===== src/rtl/cdb_broadcast_if.sv =====
// Purpose : FU-result / CDB-broadcast bundle between the execute stage and the CDB driver.
// Latency : none (wires only).
// Backpressure: fu_ready per FU; the CDB side has no backpressure because every consumer snoops.
// Ports   : fu_valid/fu_tag/fu_value (FU -> CDB), fu_ready (CDB -> FU),
//           cdb_packet {reg_tag, reg_value}, cdb_valid, cdb_src (CDB -> consumers).
interface cdb_broadcast_if #(
    parameter int NUM_FU = 4,
    parameter int TAG_W  = 5,
    parameter int XLEN   = 32
);
    localparam int SRC_W = (NUM_FU > 1) ? $clog2(NUM_FU) : 1;

    typedef struct packed {
        logic [TAG_W-1:0] reg_tag;
        logic [XLEN-1:0]  reg_value;
    } cdb_packet_t;

    logic [NUM_FU-1:0]             fu_valid;
    logic [NUM_FU-1:0][TAG_W-1:0]  fu_tag;
    logic [NUM_FU-1:0][XLEN-1:0]   fu_value;
    logic [NUM_FU-1:0]             fu_ready;

    cdb_packet_t                   cdb_packet;
    logic                          cdb_valid;
    logic [SRC_W-1:0]              cdb_src;

    // Execute-stage side: presents results, watches the bus.
    modport master (
        output fu_valid, fu_tag, fu_value,
        input  fu_ready, cdb_packet, cdb_valid, cdb_src
    );

    // CDB driver side.
    modport slave (
        input  fu_valid, fu_tag, fu_value,
        output fu_ready, cdb_packet, cdb_valid, cdb_src
    );
endinterface


===== src/rtl/cdb_broadcast.sv =====
// Purpose : Common Data Bus transmit end; one 1-entry hold buffer per FU, round-robin onto a registered CDB packet.
// Latency : FU handshake at edge t -> broadcast visible after edge t+1; one broadcast per cycle total.
// Backpressure: fu_ready[i] = ~hold_valid[i] | grant[i]; a full, ungranted buffer stalls its FU.
// Ports   : clock, reset (sync, active-high), squash (flush all held results),
//           bus (cdb_broadcast_if.slave: FU results in, fu_ready out, CDB packet/valid/src out).
module cdb_broadcast #(
    parameter int NUM_FU = 4,
    parameter int TAG_W  = 5,
    parameter int XLEN   = 32
) (
    input  logic                 clock,
    input  logic                 reset,
    input  logic                 squash,
    cdb_broadcast_if.slave       bus
);
    localparam int SRC_W = (NUM_FU > 1) ? $clog2(NUM_FU) : 1;

    logic [NUM_FU-1:0]            hold_valid;
    logic [NUM_FU-1:0][TAG_W-1:0] hold_tag;
    logic [NUM_FU-1:0][XLEN-1:0]  hold_value;

    logic [SRC_W-1:0]  rr_ptr;
    logic [NUM_FU-1:0] grant;
    logic [SRC_W-1:0]  win;
    logic              any_grant;

    logic [TAG_W-1:0]  pkt_tag_q;
    logic [XLEN-1:0]   pkt_value_q;
    logic              pkt_vld_q;
    logic [SRC_W-1:0]  pkt_src_q;

    // Round-robin scan starting at rr_ptr; the first held result wins.
    always_comb begin
        int               idx;
        logic [SRC_W-1:0] idx_c;
        grant     = '0;
        win       = '0;
        any_grant = 1'b0;
        idx       = 0;
        idx_c     = '0;
        for (int k = 0; k < NUM_FU; k++) begin
            idx = int'(rr_ptr) + k;
            if (idx >= NUM_FU) idx = idx - NUM_FU;
            idx_c = SRC_W'(idx);
            if (!any_grant && hold_valid[idx_c]) begin
                any_grant = 1'b1;
                win       = idx_c;
            end
        end
        if (any_grant) grant[win] = 1'b1;
    end

    // Ready depends only on state and grant, so a buffer being drained this
    // edge can be refilled on the same edge.
    assign bus.fu_ready   = ~hold_valid | grant;

    assign bus.cdb_packet = {pkt_tag_q, pkt_value_q};
    assign bus.cdb_valid  = pkt_vld_q;
    assign bus.cdb_src    = pkt_src_q;

    always_ff @(posedge clock) begin
        if (reset) begin
            hold_valid  <= '0;
            hold_tag    <= '0;
            hold_value  <= '0;
            rr_ptr      <= '0;
            pkt_vld_q   <= 1'b0;
            pkt_tag_q   <= '0;
            pkt_value_q <= '0;
            pkt_src_q   <= '0;
        end else if (squash) begin
            // Flush wins over both capture and broadcast; rr_ptr and cdb_src keep their value.
            hold_valid  <= '0;
            pkt_vld_q   <= 1'b0;
            pkt_tag_q   <= '0;
            pkt_value_q <= '0;
        end else begin
            if (any_grant) begin
                pkt_vld_q   <= 1'b1;
                pkt_tag_q   <= hold_tag[win];
                pkt_value_q <= hold_value[win];
                pkt_src_q   <= win;
                rr_ptr      <= (win == SRC_W'(NUM_FU - 1)) ? '0 : win + 1'b1;
            end else begin
                pkt_vld_q   <= 1'b0;
                pkt_tag_q   <= '0;
                pkt_value_q <= '0;
            end

            for (int i = 0; i < NUM_FU; i++) begin
                if (grant[i]) hold_valid[i] <= 1'b0;
                // A tag-0 result is handshaken but never stored; if it lands on a
                // granted slot the clear above still takes effect.
                if (bus.fu_valid[i] && bus.fu_ready[i] && (bus.fu_tag[i] != '0)) begin
                    hold_valid[i] <= 1'b1;
                    hold_tag[i]   <= bus.fu_tag[i];
                    hold_value[i] <= bus.fu_value[i];
                end
            end
        end
    end
endmodule


===== src/flat_wrapper.sv =====
// flat-port wrapper written by rule: the top's interface ports become plain ports
module cdb_broadcast_flat 
#(
    parameter int NUM_FU = 4,
    parameter int TAG_W  = 5,
    parameter int XLEN   = 32
)
  (clock, reset, squash, bus_fu_valid, bus_fu_tag, bus_fu_value, bus_fu_ready, bus_cdb_packet, bus_cdb_valid, bus_cdb_src);
  cdb_broadcast_if #(.NUM_FU(NUM_FU), .TAG_W(TAG_W), .XLEN(XLEN)) bus_i ();
  input  logic clock;
  input  logic reset;
  input  logic squash;
  input wire logic [$bits(bus_i.fu_valid)-1:0] bus_fu_valid;
  input wire logic [$bits(bus_i.fu_tag)-1:0] bus_fu_tag;
  input wire logic [$bits(bus_i.fu_value)-1:0] bus_fu_value;
  output wire logic [$bits(bus_i.fu_ready)-1:0] bus_fu_ready;
  output wire logic [$bits(bus_i.cdb_packet)-1:0] bus_cdb_packet;
  output wire logic [$bits(bus_i.cdb_valid)-1:0] bus_cdb_valid;
  output wire logic [$bits(bus_i.cdb_src)-1:0] bus_cdb_src;
  assign bus_i.fu_valid = bus_fu_valid;
  assign bus_i.fu_tag = bus_fu_tag;
  assign bus_i.fu_value = bus_fu_value;
  assign bus_fu_ready = bus_i.fu_ready;
  assign bus_cdb_packet = bus_i.cdb_packet;
  assign bus_cdb_valid = bus_i.cdb_valid;
  assign bus_cdb_src = bus_i.cdb_src;
  cdb_broadcast #(.NUM_FU(NUM_FU), .TAG_W(TAG_W), .XLEN(XLEN)) u_core (.clock(clock), .reset(reset), .squash(squash), .bus(bus_i));
endmodule

===== config.mk =====
export PLATFORM = ihp-sg13g2
export DESIGN_NAME = cdb_broadcast_flat
export DESIGN_NICKNAME = d
export VERILOG_FILES = /design/src/rtl/cdb_broadcast_if.sv /design/src/rtl/cdb_broadcast.sv /design/src/flat_wrapper.sv
export SDC_FILE = /design/constraint.sdc
export NUM_CORES = 1
export LEC_CHECK = 0
export BUFFER_PORTS_ARGS = -buffer_cell sg13g2_buf_2
export CAP_MARGIN = 15
export CORE_ASPECT_RATIO = 1.1
export CORE_UTILIZATION = 45
export CTS_CLUSTER_DIAMETER = 50
export DETAILED_ROUTE_END_ITERATION = 8
export PLACE_DENSITY = 0.64
export SYNTH_ARGS = -nofsm -noshare
export SYNTH_HDL_FRONTEND = slang
export SYNTH_SLANG_ARGS = --single-unit

===== constraint.sdc =====
create_clock -name clock -period 1.4 [get_ports clock]
set_input_delay 0.21 -clock clock [delete_from_list [all_inputs] [get_ports clock]]
set_output_delay 0.21 -clock clock [all_outputs]
set_load 0.05 [all_outputs]

==> metrics.md, run 1 <==
| Metric | Value |
|---|---|
| Post-synthesis xor/xnor area fraction | `0%` |
| Final hold vios | `0` |
| Worst skew pair latency | `0.37 ns` |
| Gr ovfl total | `0` |
| Drt pass-1 iters | `5` |
| Top cells by area, synth | `dfrbpq_1 49%, mux2_1 14%, nor2b_1 12%, buf_8 3.4%, nor2_1 3.0%` |
| Worst-Margin Slew | `~0.28 ns` |
| Area fraction in compound gates after synthesis | `about 4.8%` |
| CP startpoint kind | `register` |
| Top cells by count, synth | `261 x nor2b_1, 194 x dfrbpq_1, 148 x mux2_1` |
| Final setup fails | `14` |
| Failing checks | `fanout limit, setup timing` |
| Flop pwr share | `a little over half` |
| Total wire length | `approximately 42000 µm` |
| Antenna diode count | `0` |
| I/O Buffers | `a little under 200` |
| Average wire per standard cell | `between 20 and 30 µm` |
| Clock share of power | `35.4%` |
| PwrDens | `570 nW/µm²` |
| Root Driver | `buf_8` |
| Die Ht | `253 µm` |
| Mapped cell area | `19400 µm²` |
| Initial Utilization | `45.7%` |
| Post-Syn Instances | `roughly 1100` |
| Ys Warns | `1` |
| CP Capture Type | `output pin` |
| Static Leak | `1.23 µW` |
| TAP cells | `0` |
| Peak supply drop | `0.00899 V` |
| Initial DRC count | `slightly below 400` |
| Fin. max-slew vios | `0` |
| CTS tree | `done` |
| Register bit total from synthesis | `between 150 and 200` |
| Site row count | `57` |
| DR vias/cell | `5.24` |
| Area of the multi-input gates | `8490 µm²` |
| Clock Sinks | `between 150 and 200` |
| Routed vias | `8548` |
| Global Route Usage Sum | `9.31%` |
| Final hold slack | `0.0663 ns` |
| Worst path required time | `1.19 ns` |
| Max-fanout violation count | `1` |
| Share of the synthesized area in the top cell type | `49.0%` |
| Crit Path Category | `register to output pin` |
| Initial antenna violation count | `0` |
| GPL Wtd Cong | `0.521` |
| Comb pwr share | `9.7%` |
| Largest family of logic cells by synthesized area | `simple AND/OR/NAND/NOR gates` |
| Final #Nets | `roughly 1800` |
| Vias in the first global route | `between 9000 and 10000` |
| Layout cell share with drive strength beyond 1 | `a little over a fifth` |
| Status | `complete, but fails checks` |
| Area grow syn2layout | `29.9%` |
| Num CTS Buffers | `slightly below 50` |
| Slew Limit Headroom | `89.0%` |
| Count leader, synth | `nor2b_1` |
| Clk_skew | `between 0.004 and 0.005 ns` |
| Tmin final | `1.44 ns` |
| I/O pin count | `199` |
| Post-Syn Area per Cell | `17.7 µm²` |
| MaxCap Viol Count | `0` |
| Clock Path Buffers | `3` |
| Sequential cell area fraction in the yosys report | `49.0%` |
| Sw power | `2410 µW` |
| Hold crit path type | `input port to register` |
| Post-synthesis simple-gate area fraction | `between 20% and 30%` |
| Synth Flop Type | `dfrbpq_1` |
| Core Area | `~43000 µm²` |
| Global-route wire length before repair | `63200 µm` |
| Die W | `233 µm` |
| Switching share of power | `16.8%` |
| Worst endpoint data arrival time | `between 1 and 1.5 ns` |
| Largest net degree at the start of global routing | `17` |
| DRT antenna net count | `0` |
| Sequential Area | `9510 µm²` |
| Wire length on Metal4 | `951 µm` |
| Post-route clock period utilization | `103%` |
| Filler instances | `2336` |
| Fmax | `approximately 700 MHz` |
| Cell internal pwr | `12000 µW` |
| RSZ-0062 raised after global routing | `true` |
| Unique cell type count in the Yosys netlist | `30` |
| Cell taking the most area after synthesis | `dfrbpq_1` |
| Final setup margin | `-0.0355 ns` |
| Clk slew on worst S/H paths | `0.03 ns` |
| Post-synthesis mux area share | `14.0%` |
| Final core utilization | `roughly 59%` |
| DIE AREA | `58900 µm²` |
| Max H-tree Level | `5` |
| Final HPWL DP | `33500 µm` |
| Crit path max fanout | `4` |
| Metal3 wire length | `roughly 19000 µm` |
| DRC Markers | `0` |
| WL Metal2 | `between 20000 and 25000 µm` |
| Hold buffers post-CTS | `0` |
-- timing repair --
item,in CTS,in global routing
endpoints found under the hold margin,0,0
setup buffers,9,24
gates resized for setup,27,59
pin swaps,5,13
endpoints found under the setup margin,20,119
-- path summary, 6_finish.rpt --
path / to / cells past startpoint / startpoint / slack [ns]
max: bus_fu_ready[0] / 6 / u_core.hold_valid[2] / -0.04
min: u_core.hold_valid[0] / 3 / bus_fu_valid[0] / 0.07
max reg2reg: u_core.pkt_value_q[8] / 11 / u_core.hold_valid[2] / -0.01
min reg2reg: u_core.bus.cdb_src[0] / 2 / u_core.bus.cdb_src[0] / 0.33
-- power groups by stage --
stage                     clock network (µW)  registers [µW]  logic (µW)
final                                   5090            7890        1390
after global routing                    5390            7900        1520
after CTS                               5170            7890        1310
after detailed placement                   0            7950        1280
after global placement                     0            7950        1270
after floorplan                            0            7940         899
-- state kept, by name, summed over array words and instances (netlist names) --
register / cells
u_core.bus.cdb_src: 2
u_core.bus.cdb_valid: 1
u_core.hold_tag: 20
u_core.hold_valid: 4
u_core.hold_value: 128
u_core.pkt_tag_q: 5
u_core.pkt_value_q: 32
u_core.rr_ptr: 2
-- kinds of logic after synthesis --
logic type             Yosys count
muxes                          149
and+or+nand+nor                514
other                            1
AOI/OAI and AO/OA              100
DFF                            194
buffers and inverters          139
-- placed cells by master (no fill, tap or decap), drive strengths merged, types with 36 or more instances in the layout --
cell type  instances
mux2             148
nor3              37
or3               36
o21ai             47
nor2b            261
nand2             37
tiehi            194
a21oi             47
buf              436
inv               45
nor2              79
dfrbpq           194
nand3b            36
-- routing by layer --
| layer | GRT usage (%) | part of all wire, % |
|---|---|---|
| Metal2 | 22.4 | 53 |
| Metal3 | 15.3 | 45 |
| Metal4 | 0.212 | 2.3 |
| Metal5 | 0 | 0 |
-- final cells by class --
class / count / area share [%]
flip-flops and latches: 194 / 37.7
multi-input cells: 763 / 33.7
repair buffers: 387 / 16.1
clock buffers: 49 / 5.96
tie cells: 194 / 5.58
inverters: 43 / 0.950
clock inverters: 2 / 0.0432
-- per-stage QoR --
| step | std cells | worst slack, ns | power [µW] | setup TNS [ns] | instance area, µm² |
|---|---|---|---|---|---|
| 5_1_grt | 1632 | -0.106 | 14800 | -2.20 | 25200 |
| 6_report | 1632 | -0.0355 | 14400 | -0.141 | 25200 |
| 4_1_cts | 1608 | -0.0264 | 14400 | -0.0289 | 24700 |
| 2_1_floorplan | 1290 | -0.150 | 8840 | -9.22 | 21000 |
| 3_3_place_gp | 1549 | -0.0275 | 9220 | -0.127 | 23000 |
| 3_5_place_dp | 1549 | -0.0574 | 9230 | -0.613 | 23000 |
-- critical path, stage by stage, from the launching register on --
cell	delay, ns
dfrbpq_2	0.22
buf_8	0.09
nand2b_1	0.06
a21oi_2	0.07
o21ai_1	0.17
buf_2	0.15
buf_8	0.10
No activity file was read; power rests on OpenSTA's default activity.
==> run 2, diff against run 1 <==
--- a/config.mk
+++ b/config.mk
@@ -5,6 +5,7 @@
 export SDC_FILE = /design/constraint.sdc
 export NUM_CORES = 1
 export LEC_CHECK = 0
+export ABC_AREA = 1
 export BUFFER_PORTS_ARGS = -buffer_cell sg13g2_buf_2
 export CAP_MARGIN = 15
 export CORE_ASPECT_RATIO = 1.1
==> metrics.md, run 2 <==
| Metric | Value |
|---|---|
| CTS tree | `done` |
| Clk_skew | `0.00959 ns` |
| Antenna diode count | `0` |
| Hold crit path type | `input port to register` |
| Max H-tree Level | `5` |
| DRT antenna net count | `0` |
| Root Driver | `buf_8` |
| CP dominant cell by count | `nand2_2` |
| Register bit total from synthesis | `194` |
| WL Metal2 | `23700 µm` |
| Area grow syn2layout | `42.2%` |
| Ys Warns | `1` |
| Core Area | `~43000 µm²` |
| Max-fanout violation count | `1` |
| Share of the synthesized area in the top cell type | `48.8%` |
| Mapped cell area | `19500 µm²` |
| Final hold vios | `0` |
| Total wire length | `~44000 µm` |
| Largest Register | `u_core.hold_value` |
| PwrDens | `around 620 nW/µm²` |
| Global Route Usage Sum | `9.82%` |
| DIE AREA | `59100 µm²` |
| RSZ-0062 raised after global routing | `true` |
| Top cells by area, synth | `dfrbpq_1 49%, nand2_1 12%, nand3_1 7.0%, inv_1 5.5%, nor2_1 4.7%` |
| Fmax | `560 MHz` |
| Crit path max-delay family | `simple AND/OR/NAND/NOR gates` |
| Routed vias | `9761` |
| Synth Flop Type | `dfrbpq_1` |
| Site row count | `57` |
| Largest net degree at the start of global routing | `17` |
| GPL Wtd Cong | `approximately 0.53` |
| MaxCap Viol Count | `0` |
| Drt pass-1 iters | `5` |
| Post-route clock period utilization | `127%` |
| Final core utilization | `65.0%` |
| Failing checks | `fanout limit, setup timing` |
| Unique cell type count in the Yosys netlist | `25` |
| Placement Cell Area | `23900 µm²` |
| Worst endpoint data arrival time | `1.57 ns` |
| Worst-Margin Slew | `0.245 ns` |
| Inst Count DP | `1904` |
| Peak supply drop | `0.0194 V` |
| Final #Nets | `2162` |
| Global-route wire length before repair | `67200 µm` |
| Largest register FFs | `128` |
| Initial Utilization | `45.7%` |
| DR vias/cell | `between 4 and 5` |
| Clock Sinks | `194` |
| Cell taking the most area after synthesis | `dfrbpq_1` |
| Final setup fails | `around 200` |
| Final setup margin | `-0.384 ns` |
| Crit Path Category | `register to output pin` |
| Post-Syn Area per Cell | `13.7 µm²` |
| Worst path bufs/invs | `6` |
| Clk slew on worst S/H paths | `0.03 ns` |
| Filler instances | `2227` |
| Worst path required time | `1.19 ns` |
| Average wire per standard cell | `approximately 22 µm` |
| Count leader, synth | `nand2_1` |
| CP startpoint kind | `register` |
| Fin. max-slew vios | `0` |
| Die Ht | `253 µm` |
| Non-filler cells, final | `between 2000 and 2500` |
| Status | `complete, but fails checks` |
| TAP cells | `0` |
| Top cells by count, synth | `323 x nand2_1, 196 x inv_1, 194 x dfrbpq_1` |
| Commonest non-fill, non-tap cell in the layout | `nand2_1` |
| Vias in the first global route | `about 10000` |
| Worst skew pair latency | `0.38 ns` |
| Initial DRC count | `412` |
| Slew Limit Headroom | `90.2%` |
| Crit-path max cell delay | `0.19 ns` |
| DRC Markers | `0` |
| Gr ovfl total | `0` |
| Final Cell Area | `27700 µm²` |
| Top flop regs | `u_core.hold_value x128, u_core.pkt_value_q x32, u_core.hold_tag x20` |
| I/O pin count | `199` |
| Post-Syn Instances | `1420` |
| CP Capture Type | `output pin` |
| I/O Buffers | `198` |
| Commonest non-fill, non-tap cells in the layout | `266 x nand2_1, 220 x buf_2, 194 x dfrbpq_1, 194 x tiehi, 193 x inv_1` |
| CP cell instances | `buf_8, inv_8, nand2_2, nand2_2, inv_2, nand2_2, nor2_2, nand2_2, nor2b_2, nor2b_2, buf_1, nand2_2, nand2_2, buf_8, buf_16` |
| Layout cell share with drive strength beyond 1 | `28.6%` |
| Die W | `233 µm` |
| Static Leak | `1.13 µW` |
| Slowest-stage cell, CP | `dfrbpq_1` |
| Num CTS Buffers | `49` |
| Wire length on Metal4 | `1050 µm` |
| Sequential cell area fraction in the yosys report | `48.8%` |
| Crit path max fanout | `8` |
| Initial antenna violation count | `0` |
| Final hold slack | `0.0866 ns` |
| Clock Path Buffers | `3` |
| Tmin final | `around 1.8 ns` |
| Metal3 wire length | `19600 µm` |
| Final HPWL DP | `~35000 µm` |
run 2: cell types whose count changed after synthesis, sizes merged, moves of 6 or more:
cell,delta
buf,-6
inv,+156
mux2,-148
nand2,+337
nand2b,+65
nand3,+150
nand3b,-36
nor2,+49
nor2b,-150
nor3,-35
or3,-36
run 2: cell type report:
cell class                 instances  area [µm²]  share of cell area [%]
timing repair buffer             433        5860                    21.2
clock buffer                      49        1500                    5.43
multi-input combinational        936        8290                    29.9
clock inverter                     2        10.9                  0.0393
sequential                       194        9500                    34.3
tie                              194        1410                    5.08
inverter                         199        1120                    4.04
run 2: tightest hold or removal path, delay by kind of cell:
family / cells / cell delay [ns]
and+or+nand+nor: 3 / 0.14
buffers and inverters: 2 / 0.09
run 2: logic make-up after synthesis:
kind of cell | after synthesis | share of synthesized area [%]
xor+xnor | 2 | 0.149
buf+inv | 289 | 10.5
other cells | 1 | 0.0373
flops | 194 | 48.8
compound gates | 91 | 4.29
simple gates | 843 | 36.3
run 2: path summary, 6_finish.rpt:
path	start	endpoint	slack, ns	cells after the start
worst max-delay path	u_core.rr_ptr[0]	bus_fu_ready[3]	-0.38	15
worst min-delay path	bus_fu_value[26]	u_core.hold_value[26]	0.09	5
worst max register to register	u_core.rr_ptr[0]	u_core.hold_value[43]	-0.35	20
worst min register to register	u_core.hold_value[10]	u_core.hold_value[10]	0.28	2
run 2: report_power, final:
group / internal [µW] / switching (µW)
clock: 3400 / 1690
combinational: 2170 / 1890
sequential: 8010 / 130
total: 13600 / 3710
run 2: routing by layer:
metal	GRT usage, %	part of all wire, %
Metal2	23.6	53
Metal3	16.1	44
Metal4	0.336	2.4
Metal5	0	0.0090
run 2: what timing repair did:
| action | CTS | global route |
|---|---|---|
| hold endpoints to repair | 1 | 0 |
| gates resized for setup | 150 | 119 |
| hold buffers | 1 | 0 |
| setup buffers | 57 | 36 |
| endpoints found under the setup margin | 192 | 195 |
| pin swaps | 30 | 34 |
run 2: stage by stage:
| stage | worst slack, ns | setup TNS [ns] | power, µW |
|---|---|---|---|
| 6_report | -0.384 | -45.85 | 17300 |
| 5_1_grt | -0.493 | -66.35 | 17900 |
| 4_1_cts | -0.355 | -33.29 | 17000 |
| 3_5_place_dp | -0.203 | -22.03 | 11200 |
| 3_3_place_gp | -0.160 | -10.05 | 11100 |
| 2_1_floorplan | -0.000306 | -0.00915 | 9920 |
==> run 3, diff against run 2 <==
--- a/config.mk
+++ b/config.mk
@@ -13,6 +13,7 @@
 export CTS_CLUSTER_DIAMETER = 50
 export DETAILED_ROUTE_END_ITERATION = 8
 export PLACE_DENSITY = 0.64
+export RECOVER_POWER = 25
 export SYNTH_ARGS = -nofsm -noshare
 export SYNTH_HDL_FRONTEND = slang
 export SYNTH_SLANG_ARGS = --single-unit
==> metrics.md, run 3 (synthesis results as in run 2) <==
| Metric | Value |
|---|---|
| Status | `complete, but fails checks` |
| Failing checks | `fanout limit, setup timing` |
| Clock Sinks | `194` |
| Area grow syn2layout | `42.2%` |
| Final setup fails | `just under 200` |
| Max H-tree Level | `5` |
| Final setup margin | `-0.387 ns` |
| Filler instances | `2232` |
| TAP cells | `0` |
| Die W | `233 µm` |
| Core Area | `42600 µm²` |
| DRC Markers | `0` |
| Global-route wire length before repair | `67200 µm` |
| CP Capture Type | `output pin` |
| Layout cell share with drive strength beyond 1 | `28.1%` |
| Commonest non-fill, non-tap cells in the layout | `266 x nand2_1, 210 x buf_2, 194 x dfrbpq_1, 194 x tiehi, 193 x inv_1` |
| Root Driver | `buf_8` |
| Final HPWL DP | `35200 µm` |
| Average wire per standard cell | `22.1 µm` |
| Gr ovfl total | `0` |
| Crit Path Category | `register to output pin` |
| MaxCap Viol Count | `0` |
| PwrDens | `625 nW/µm²` |
| Clock Path Buffers | `3` |
| DIE AREA | `59100 µm²` |
| Clk slew on worst S/H paths | `0.03 ns` |
| Commonest non-fill, non-tap cell in the layout | `nand2_1` |
| DR vias/cell | `4.86` |
| Num CTS Buffers | `49` |
| RSZ-0062 raised after global routing | `true` |
| Worst reg2reg path depth | `20` |
| Site row count | `57` |
| Worst endpoint data arrival time | `around 1.6 ns` |
| Largest register FFs | `between 100 and 150` |
| Worst path required time | `approximately 1.2 ns` |
| Largest net degree at the start of global routing | `17` |
| I/O pin count | `199` |
| I/O Buffers | `198` |
| CTS tree | `done` |
| Post-route clock period utilization | `128%` |
| Initial Utilization | `45.7%` |
| Global Route Usage Sum | `9.82%` |
| CP startpoint kind | `register` |
| Wire length on Metal4 | `~1100 µm` |
| Static Leak | `approximately 1.1 µW` |
| Setup TNS Final | `-45.12 ns` |
| Final #Nets | `~2200` |
| GPL Wtd Cong | `0.529` |
| Hold path cells | `5` |
| Fin. max-slew vios | `0` |
| Final hold slack | `0.0858 ns` |
| WL Metal2 | `23700 µm` |
| Final Cell Area | `27700 µm²` |
| Crit path max fanout | `8` |
| Total wire length | `44400 µm` |
| Drt pass-1 iters | `4` |
| Vias in the first global route | `10300` |
| Largest Register | `u_core.hold_value` |
| Worst-Margin Slew | `0.238 ns` |
| Antenna diode count | `0` |
| Tmin final | `1.79 ns` |
| Max-fanout violation count | `1` |
| Fmax | `approximately 560 MHz` |
| Placement Cell Area | `23900 µm²` |
| DRT antenna net count | `0` |
| Routed vias | `9745` |
| Final hold vios | `0` |
| Clk_skew | `around 0.0094 ns` |
| Slew Limit Headroom | `slightly above 90%` |
| Metal3 wire length | `19700 µm` |
| Worst skew pair latency | `0.38 ns` |
| Hold crit path type | `input port to register` |
| Die Ht | `around 250 µm` |
| Top flop regs | `u_core.hold_value x128, u_core.pkt_value_q x32, u_core.hold_tag x20` |
| Initial antenna violation count | `0` |
| Initial DRC count | `396` |
| Peak supply drop | `0.0194 V` |
run 3: cell count changes in the layout (fill, tap and decap cells not counted):
cell	delta
buf_1	+10
buf_2	-10
run 3: final timing paths:
path	slack (ns)	to	startpoint
max reg2reg	-0.36	u_core.hold_value[43]	u_core.rr_ptr[0]
min	0.09	u_core.hold_value[26]	bus_fu_value[26]
max	-0.39	bus_fu_ready[3]	u_core.rr_ptr[0]
min reg2reg	0.28	u_core.hold_value[10]	u_core.hold_value[10]
run 3: power by group:
| part | internal, µW | switching [µW] |
|---|---|---|
| Clock | 3400 | 1700 |
| Combinational | 2170 | 1890 |
| Sequential | 8010 | 130 |
run 3: cell type report:
class                           count  area [µm²]  share of cell area, %
Clock buffer                       49        1500                   5.43
Clock inverter                      2        10.9                 0.0393
Inverter                          199        1120                   4.04
Multi-Input combinational cell    936        8290                   29.9
Sequential cell                   194        9500                   34.3
Tie cell                          194        1410                   5.09
Timing Repair Buffer              433        5850                   21.1
run 3: metrics by stage:
stage	worst slack, ns	instances	power (µW)	utilization [%]
finish	-0.387	2007	17300	65.0
global route	-0.493	2007	17900	65.0
CTS	-0.355	1996	17000	63.0
detailed placement	-0.203	1904	11200	56.2
global placement	-0.160	1904	11100	56.2
floorplan	-0.000306	1613	9920	-
run 3: critical path: stages (launching register included):
cell	delay, ns
dfrbpq_1	0.19
buf_8	0.10
inv_8	0.03
nand2_2	0.04
nand2_2	0.07
inv_2	0.04
nand2_2	0.07
nor2_2	0.08
nand2_2	0.07
nor2b_2	0.10
nor2b_2	0.06
buf_1	0.08
nand2_2	0.05
nand2_2	0.06
buf_8	0.09
buf_16	0.07
run 3: routing by layer:
layer	part of all wire [%]	track usage (%)
Metal2	53	23.6
Metal3	44	16.1
Metal5	0.0022	0
Metal4	2.4	0.336
run 3: repair_timing:
item	CTS	global route
pin swaps	30	34
hold buffers	1	0
endpoints found under the hold margin	1	0
endpoints found under the setup margin	192	195
gates cloned	0	0
gates resized for setup	150	119
setup buffers	57	36
